`config.mk`:
```
export PLATFORM = ihp-sg13g2
export DESIGN_NAME = onehot_codec
export DESIGN_NICKNAME = d
export VERILOG_FILES = /design/src/rtl/onehot_codec.sv
export SDC_FILE = /design/constraint.sdc
export NUM_CORES = 1
export LEC_CHECK = 0
export BUFFER_PORTS_ARGS = -buffer_cell sg13g2_buf_2
export CAP_MARGIN = 10
export CORE_MARGIN = 22
export CORE_UTILIZATION = 55
export CTS_CLUSTER_SIZE = 7
export DETAILED_ROUTE_END_ITERATION = 8
export PLACE_DENSITY = 0.82
export SLEW_MARGIN = 0
export SYNTH_ARGS = -nofsm -noshare
export SYNTH_HDL_FRONTEND = slang
export SYNTH_SLANG_ARGS = --single-unit
```
`constraint.sdc`:
```
create_clock -name clk -period 2.2 [get_ports clk]
set_input_delay 0.44 -clock clk [delete_from_list [all_inputs] [get_ports clk]]
set_output_delay 0.44 -clock clk [all_outputs]
set_load 0.005 [all_outputs]
```
`src/rtl/onehot_codec.sv`:
```
// Registered binary/one-hot/thermometer codec on a valid/ready stream with a
// saturating error counter for malformed one-hot operands.
module onehot_codec #(
  parameter int W   = 4,
  parameter int ECW = 8
) (
  input  logic                clk,
  input  logic                rst_n,
  input  logic                in_valid,
  output logic                in_ready,
  input  logic [1:0]          mode,
  input  logic [W-1:0]        in_bin,
  input  logic [(1<<W)-1:0]   in_oh,
  output logic                out_valid,
  input  logic                out_ready,
  output logic [(1<<W)-1:0]   out_oh,
  output logic [W-1:0]        out_bin,
  output logic                out_err,
  output logic [ECW-1:0]      err_count,
  input  logic                err_clr
);

  localparam int N = 1 << W;
  localparam logic [N-1:0]   OH_ONE  = {{(N-1){1'b0}}, 1'b1};
  localparam logic [ECW-1:0] CNT_ONE = {{(ECW-1){1'b0}}, 1'b1};
  localparam logic [ECW-1:0] CNT_MAX = '1;

  typedef enum logic [1:0] {
    MODE_B2OH = 2'd0,
    MODE_OH2B = 2'd1,
    MODE_B2TH = 2'd2,
    MODE_RSVD = 2'd3
  } mode_e;

  function automatic logic [N-1:0] bin2oh(input logic [W-1:0] b);
    logic [N-1:0] r;
    r    = '0;
    r[b] = 1'b1;
    return r;
  endfunction

  function automatic logic [N-1:0] bin2therm(input logic [W-1:0] b);
    logic [N-1:0] r;
    r = '0;
    for (int i = 0; i < N; i++) r[i] = (i <= int'(b));
    return r;
  endfunction

  // Two's-complement trick isolates the lowest set bit.
  function automatic logic [N-1:0] oh_lowest(input logic [N-1:0] v);
    return v & (~v + OH_ONE);
  endfunction

  function automatic logic [W-1:0] oh_index(input logic [N-1:0] v);
    logic [W-1:0] idx;
    idx = '0;
    for (int i = N - 1; i >= 0; i--) begin
      if (v[i]) idx = W'(i);
    end
    return idx;
  endfunction

  function automatic logic oh_bad(input logic [N-1:0] v);
    return (v == '0) || ((v & (v - OH_ONE)) != '0);
  endfunction

  function automatic logic [ECW-1:0] sat_inc(input logic [ECW-1:0] c);
    return (c == CNT_MAX) ? c : c + CNT_ONE;
  endfunction

  logic [N-1:0]   oh_p0;
  logic [W-1:0]   bin_p0;
  logic           err_p0;
  logic [N-1:0]   oh_p1;
  logic [W-1:0]   bin_p1;
  logic           err_p1;
  logic           vld_p1;
  logic [ECW-1:0] err_cnt;
  logic           xfer;

  // Stage p0: combinational conversion of the offered operand.
  always_comb begin
    oh_p0  = '0;
    bin_p0 = '0;
    err_p0 = 1'b0;
    case (mode_e'(mode))
      MODE_B2OH: begin
        oh_p0  = bin2oh(in_bin);
        bin_p0 = in_bin;
      end
      MODE_OH2B: begin
        oh_p0  = oh_lowest(in_oh);
        bin_p0 = oh_index(in_oh);
        err_p0 = oh_bad(in_oh);
      end
      MODE_B2TH: begin
        oh_p0  = bin2therm(in_bin);
        bin_p0 = in_bin;
      end
      default: begin
        err_p0 = 1'b1;
      end
    endcase
  end

  assign in_ready = !vld_p1 || out_ready;
  assign xfer     = in_valid && in_ready;

  // Stage p1: output register, loaded only on a transfer.
  always_ff @(posedge clk) begin
    if (!rst_n) begin
      vld_p1 <= 1'b0;
      oh_p1  <= '0;
      bin_p1 <= '0;
      err_p1 <= 1'b0;
    end else begin
      if (in_ready) vld_p1 <= in_valid;
      if (xfer) begin
        oh_p1  <= oh_p0;
        bin_p1 <= bin_p0;
        err_p1 <= err_p0;
      end
    end
  end

  always_ff @(posedge clk) begin
    if (!rst_n) begin
      err_cnt <= '0;
    end else if (err_clr) begin
      err_cnt <= '0;
    end else if (xfer && err_p0) begin
      err_cnt <= sat_inc(err_cnt);
    end
  end

  assign out_valid = vld_p1;
  assign out_oh    = oh_p1;
  assign out_bin   = bin_p1;
  assign out_err   = err_p1;
  assign err_count = err_cnt;

endmodule

```
==> results.py, run 1 <==
metrics = {
    "yosys": {
        "synth_ff_type": "dfrbpq_1",
        "synthDistinctLibCells": 27,
        "synth.area.top_cells": "dfrbpq_1, o21ai_1, a21oi_1, nand2_1, and2_1",
        "syn_avg_cell_area_um2": 13.69,
        "yosysTopAreaCellShare_pct": 38.61,
        "synthesis.yosys.warnings": 1,
        "post-synth-top-area-cell": "dfrbpq_1",
        "mappedNetlistArea_mm2": 0.003807,
        "synth_seq_cells": 30,
        "syn-instance-count": 278,
        "synth_seq_area_share_pct": 38.61,
    },
    "timing": {
        "fin_worst_skew_ps": 3.173,
        "final.period_utilization_pct": 77.65,
        "final-hold-violation-count": 0,
        "timing.final.max_slew_violations": 0,
        "report.final.setup_viol": 0,
        "fin_crit_ps": 1708,
        "max_slew.worst_pin.slew_ps": 306.5,
        "drv_fanout": 0,
        "setup_tns_ps": 0,
        "unrepaired_setup_endpoints_after_global_routing": "no",
        "achievable-frequency_mhz": 585.4,
        "slew_headroom_pct": 87.78,
    },
    "min_path": {
        "hold_class": "flip-flop to flip-flop",
        "timing.hold.worst.start": "out_oh[15]$_SDFFE_PN0P_",
        "worst_hold_path.endpoint": "out_oh[15]$_SDFFE_PN0P_",
        "worst_hold_path.num_cells": 2,
    },
    "floorplanning": {
        "floorplan.initialDensity_pct": 57.75,
        "floorplan.die.width_um": 127.2,
        "number_of_top_level_pins": 58,
        "total_core_area_mm2": 0.006592,
        "floorplan.rows": 21,
        "floorplan.die_area_mm2": 0.01618,
        "die_h_um": 127.2,
        "tapcell.inserted": 0,
    },
    "clocking": {
        "cts-htree-levels": 3,
        "clk_root_buffer_cell": "buf_4",
        "cts.repair_timing.setup_buffer_count": 0,
        "cts_repair_resized_insts": 0,
        "cts_tree": "done",
        "cts_hold_buffers": 0,
        "number_of_clock_sinks": 30,
        "tritoncts.num_buffers": 9,
        "clock_tree.buffer_depth": 2,
        "clk_latency_ps": 220,
        "clk_pin_slew_ps": 30,
    },
    "setup_path": {
        "critPathRequiredTime_ps": 2300,
        "critPathKind": "input pin to flip-flop",
        "cp_cell_sequence": "buf_2 -> nor4_2 -> buf_1 -> o21ai_1 -> a21o_1 -> a221oi_1 -> a21oi_1 -> nand2_1 -> mux2_1",
        "worst-endpoint-arrival_ps": 1810,
        "top_family_by_delay_on_critical_path": "compound AO/OA/AOI/OAI gates",
        "critical_path.endpoint_type": "flip-flop",
        "rrSetupSlack_ps": 870,
        "startpoint_type": "input pin",
        "r2r_path_start": "out_valid$_SDFFE_PN0P_",
        "crit_slowest_cell": "a221oi_1",
        "worstReg2RegEnd": "err_count[2]$_SDFFE_PP0P_",
        "worst_stage_delay_on_the_critical_path_ps": 250,
        "crit_path_max_fanout": 6,
        "worst-path-buf-inv": 2,
        "timing.reg2reg.worst_path_depth": 7,
        "critical_path_cell_count": 9,
    },
    "power": {
        "internal-power_uw": 974.3,
        "clkPwrFrac_pct": 23.4,
        "power_leakage_uw": 0.1387,
        "powerDensity_mw_per_mm2": 255.6,
        "swShare_pct": 18.60,
        "peakVddDrop_uv": 3577,
        "comb_power_share_pct": 12.6,
        "sequentialPowerShare_pct": 64.0,
        "total_switching_power_uw": 222.7,
    },
    "routing": {
        "postRouteAntennaNets": 0,
        "vias_per_cell": 5.824,
        "drt_first_pass_iters": 4,
        "remaining_drc_errors": 0,
        "detailedRoute.firstIterationViolations": 128,
        "avgRoutedWirePerCell_um": 22.63,
        "totalWireLength_um": 8510,
        "via_count": 2190,
    },
    "global_route": {
        "grt_pass1_vias": 2201,
        "grt_overflow_total": 0,
        "maximum_number_of_pins_on_one_net_before_global_route_repair": 9,
        "antenna_found_initial": 0,
        "wire_length_of_the_first_global_routing_pass_um": 13440,
        "aggregate_global_route_resource_usage_pct": 7.494,
    },
    "final_layout": {
        "area_delta_synth_final_pct": 23.02,
        "layout-drive-gt1-share_pct": 18.35,
        "diodes": 0,
        "final.fill_count": 350,
        "nNetsFinal": 403,
        "final_util_pct": 71.04,
    },
    "run_status": {
        "result_of_the_run": "finished clean",
    },
    "place": {
        "count_of_input_and_output_buffers": 57,
        "finalWeightedCongestion": 0.5248,
        "hpwl_after_detailed_placement_um": 7007,
    },
    "flow_run": {
        "drv.max_cap_violation_count": 0,
    },
}
[cells in the final DEF, fill, tap and decap left out]
cell type and instances:
a22oi_1 9, and2_1 18, nor2_1 20, or2_1 7
xnor2_1 2, nand3b_1 1, a21oi_1 27, nor4_1 3
inv_1 16, nor2b_1 12, tiehi 30, o21ai_1 35
or3_1 2, and4_1 6, a221oi_1 5, dfrbpq_1 30
mux2_1 8, nand2b_1 6, nand2_2 1, buf_2 57
nand3_1 13, nor3_1 5, nand4_1 6, buf_4 9
and3_1 3, nor4_2 2, buf_1 15, a21o_1 5
nand2_1 23
[per-stage QoR]
stage	cells	worst slack [ps]	power (uW)	instance area, um2	hold slack [ps]
floorplan	307	483.9	860.1	4017	291.8
global placement	365	337.1	920.8	4541	301.8
detailed placement	365	294.1	923.6	4541	299.3
CTS	376	524.0	1205	4683	309.5
global route	376	389.1	1245	4683	326.2
finish	376	491.7	1197	4683	304.6
[cells in the mapped netlist, types with 2 or more instances]
master,instances
nor4_2,2
a21o_1,5
inv_1,14
nor4_1,3
mux2_1,8
nor2b_1,12
nand2_1,23
xnor2_1,2
a22oi_1,9
and3_1,3
and2_1,18
a221oi_1,5
nand2b_1,6
nand3_1,13
a21oi_1,27
nor2_1,20
o21ai_1,35
or3_1,2
nand4_1,6
dfrbpq_1,30
nor3_1,5
or2_1,7
buf_1,14
and4_1,6
[worst min-delay path, stage by stage, from the launching register on]
cell	delay, ps
dfrbpq_1	180
a21oi_1	60
nor2b_1	30
[registers in the layout, summed over array words and instances, names as in the netlist]
register and count:
out_bin 4, out_oh 16, out_err 1, out_valid 1
err_count 8
[power groups by stage]
| stage | clock network (uW) | registers, uW | logic [uW] |
|---|---|---|---|
| after global placement | 0 | 774 | 147 |
| after floorplan | 0 | 774 | 86.4 |
| after CTS | 288 | 766 | 150 |
| final | 280 | 766 | 151 |
| after global routing | 309 | 767 | 169 |
| after detailed placement | 0 | 774 | 149 |
[how the worst max path moves through the flow]
| stage | startpoint | end |
|---|---|---|
| floorplan | in_oh[1] | err_count[1]$_SDFFE_PP0P_ |
| global placement | in_oh[0] | err_count[1]$_SDFFE_PP0P_ |
| detailed placement | in_oh[0] | err_count[2]$_SDFFE_PP0P_ |
| CTS | in_oh[0] | err_count[2]$_SDFFE_PP0P_ |
| global route | in_oh[0] | err_count[1]$_SDFFE_PP0P_ |
| finish | in_oh[0] | err_count[2]$_SDFFE_PP0P_ |
[layer usage]
layer | GRT usage (%) | wire length [um]
Metal2 | 20.11 | 4591
Metal3 | 11.03 | 3599
Metal4 | 0 | 318
Metal5 | 0 | 0
[layout make-up]
class	instances	area, um2	share of cell area [%]
Timing Repair Buffer	72	626.0	13.37
Inverter	14	76.20	1.627
Sequential cell	30	1470	31.38
Clock inverter	2	10.89	0.2325
Multi-Input combinational cell	219	2152	45.95
Clock buffer	9	130.6	2.790
Tie cell	30	217.7	4.649
[cells by family (layout without fill, tap and decap cells)]
logic type,after synthesis,after routing,synth area share [%]
AOI/OAI and AO/OA,81,81,20.92
xor gates and xnor gates,2,2,0.7627
buffers and inverters,28,97,4.672
DFF,30,30,38.61
muxes,8,8,3.813
other,1,30,0.1907
and+or+nand+nor,128,128,31.03
Note: power is estimated with default switching activity, not from simulation.
==> run 2: changes to the inputs <==
Settings changed: ABC_AREA set to 1, CORE_UTILIZATION 55 to 49, PLACE_DENSITY 0.82 to 0.77.
Clock period 2.2 ns to 1.5 ns, I/O delays scaled along.
==> results.py, run 2 <==
metrics = {
    "timing": {
        "timing.final.max_slew_violations": 0,
        "setup_tns_ps": 0,
        "final-hold-violation-count": 0,
        "max_slew.worst_pin.slew_ps": 315.7,
        "achievable-frequency_mhz": 744.0,
        "report.final.setup_viol": 0,
        "fin_crit_ps": 1344,
        "drv_fanout": 0,
        "fin_worst_skew_ps": 5.973,
        "final.period_utilization_pct": 89.60,
        "slew_headroom_pct": 87.41,
        "unrepaired_setup_endpoints_after_global_routing": "no",
    },
    "final_layout": {
        "final_cell_mix": "buf_2, nand2_1, nor2_1, inv_1, a21oi_1",
        "diodes": 0,
        "leading_cell_type_in_the_layout_fill_and_taps_excluded": "buf_2",
        "area_delta_synth_final_pct": 26.63,
        "max_ffs_per_register": 16,
        "nNetsFinal": 453,
        "layout-drive-gt1-share_pct": 19.95,
    },
    "yosys": {
        "synth-xor-area-share_pct": 1.152,
        "mappedNetlistArea_mm2": 0.003781,
        "synthesis.yosys.warnings": 1,
        "synth.area.top_cells": "dfrbpq_1, a21oi_1, nand2_1, nor2_1, o21ai_1",
        "synthDistinctLibCells": 24,
        "largest_family_of_logic_cells_by_synthesized_area": "simple AND/OR/NAND/NOR gates",
        "synth_most_common_cell": "nand2_1",
        "post-synth-top-area-cell": "dfrbpq_1",
        "yosys.area_share.simple_pct": 33.83,
        "muxShareOfSynthArea_pct": 0,
        "syn-instance-count": 310,
        "synth_seq_cells": 30,
        "synth_ff_type": "dfrbpq_1",
        "synth_seq_area_share_pct": 38.87,
        "yosysTopAreaCellShare_pct": 38.87,
        "synth-compound-area-share_pct": 18.76,
        "post_synth_most_frequent_cells": "nand2_1, nor2_1, a21oi_1",
        "syn_avg_cell_area_um2": 12.20,
    },
    "clocking": {
        "clk_pin_slew_ps": 40,
        "cts_tree": "done",
        "tritoncts.num_buffers": 9,
        "clk_root_buffer_cell": "buf_4",
        "number_of_clock_sinks": 30,
        "cts_repair_resized_insts": 0,
        "cts_hold_buffers": 0,
        "clk_latency_ps": 220,
        "clock_tree.buffer_depth": 2,
        "cts.repair_timing.setup_buffer_count": 0,
        "cts-htree-levels": 3,
    },
    "global_route": {
        "grt_busiest_layer": "Metal2",
        "maximum_number_of_pins_on_one_net_before_global_route_repair": 9,
        "antenna_found_initial": 0,
        "metal4_usage_pct": 0,
        "aggregate_global_route_resource_usage_pct": 7.031,
        "grt_overflow_total": 0,
        "grt_pass1_vias": 2277,
        "wire_length_of_the_first_global_routing_pass_um": 13620,
        "groute.layer.metal3.usage_pct": 10.50,
        "grt_util_metal2_pct": 18.65,
    },
    "min_path": {
        "hold_class": "input pin to flip-flop",
    },
    "floorplanning": {
        "floorplan.initialDensity_pct": 49.79,
        "floorplan.rows": 23,
        "total_core_area_mm2": 0.007595,
        "floorplan.die.width_um": 131.8,
        "die_h_um": 131.8,
        "tapcell.inserted": 0,
        "number_of_top_level_pins": 58,
        "floorplan.die_area_mm2": 0.01738,
    },
    "routing": {
        "avgRoutedWirePerCell_um": 20.53,
        "detailedRoute.firstIterationViolations": 114,
        "postRouteAntennaNets": 0,
        "remaining_drc_errors": 0,
        "vias_per_cell": 5.505,
        "totalWireLength_um": 8744,
        "drt_first_pass_iters": 4,
        "via_count": 2345,
    },
    "power": {
        "clkPwrFrac_pct": 23.2,
        "internal-power_uw": 1448,
        "comb_power_share_pct": 13.4,
        "swShare_pct": 19.74,
        "peakVddDrop_uv": 5121,
        "powerDensity_mw_per_mm2": 377.0,
        "sequentialPowerShare_pct": 63.4,
        "power_uw": 1805,
        "power_leakage_uw": 0.1886,
        "total_switching_power_uw": 356.3,
    },
    "place": {
        "hpwl_after_detailed_placement_um": 7360,
        "finalWeightedCongestion": 0.5116,
        "count_of_input_and_output_buffers": 57,
    },
    "setup_path": {
        "critPathKind": "flip-flop to flip-flop",
        "startpoint_type": "flip-flop",
        "critPathRequiredTime_ps": 1610,
        "critical_path.endpoint_type": "flip-flop",
        "worst-endpoint-arrival_ps": 1450,
        "crit_path_max_fanout": 8,
    },
    "run_status": {
        "result_of_the_run": "finished clean",
    },
    "flow_run": {
        "drv.max_cap_violation_count": 0,
    },
}
run 2: routing by layer:
| layer | wire (um) | vias to the layer above | share of wire, % |
|---|---|---|---|
| Metal1 | - | 1250 | - |
| Metal2 | 4631 | 1028 | 53 |
| Metal3 | 3744 | 67 | 43 |
| Metal4 | 368 | 0 | 4.2 |
| Metal5 | 0 | - | 0 |
run 2: path summary, 6_finish.rpt:
path	depth (start not counted)	startpoint	endpoint	slack, ps
worst max-delay path	12	err_count[0]$_SDFFE_PP0P_	err_count[5]$_SDFFE_PP0P_	160
worst min-delay path	3	rst_n	out_oh[11]$_SDFFE_PN0P_	270
worst max register to register	12	err_count[0]$_SDFFE_PP0P_	err_count[5]$_SDFFE_PP0P_	160
worst min register to register	2	out_err$_SDFFE_PN0P_	out_err$_SDFFE_PN0P_	310
run 2: cells by family after synthesis:
kind of cell	Yosys count
AND/OR/NAND/NOR	153
AO/OA/AOI/OAI	76
buffers and inverters	47
flip-flops	30
XOR/XNOR	3
other	1
run 2: layout make-up:
| cell class | instances | area (um2) |
|---|---|---|
| fillers | 454 | 2807 |
| multi-input cells | 232 | 2032 |
| flip-flops and latches | 30 | 1470 |
| repair buffers | 82 | 698.5 |
| inverters | 41 | 228.6 |
| tie cells | 30 | 217.7 |
| clock buffers | 9 | 130.6 |
| clock inverters | 2 | 10.89 |
run 2: critical path, cell delays in order (launching register included):
cell	delay, ps
dfrbpq_1	220
nand2_1	90
nor2_1	90
nand2_1	60
inv_1	50
nand2_1	100
nor2_1	110
nand2_1	90
nor2_1	80
inv_2	80
nand3_1	100
nand2_1	60
nor2b_1	80
run 2: metrics by stage:
stage	hold slack [ps]	setup slack [ps]	cell area (um2)	cells	utilization, %
after floorplan	287.8	183.0	3992	339	-
after detailed placement	299.2	-41.06	4647	415	61.18
after CTS	272.3	160.5	4788	426	63.04
after global placement	295.2	-5.059	4647	415	61.18
final	274.9	155.9	4788	426	63.04
after global routing	267.1	16.26	4788	426	63.04
run 2: power groups by stage:
stage / registers, uW / logic [uW] / clock network (uW)
2_1_floorplan: 1160 / 127 / 0
3_3_place_gp: 1160 / 237 / 0
3_5_place_dp: 1160 / 240 / 0
4_1_cts: 1140 / 242 / 432
5_1_grt: 1150 / 271 / 465
6_report: 1140 / 241 / 420
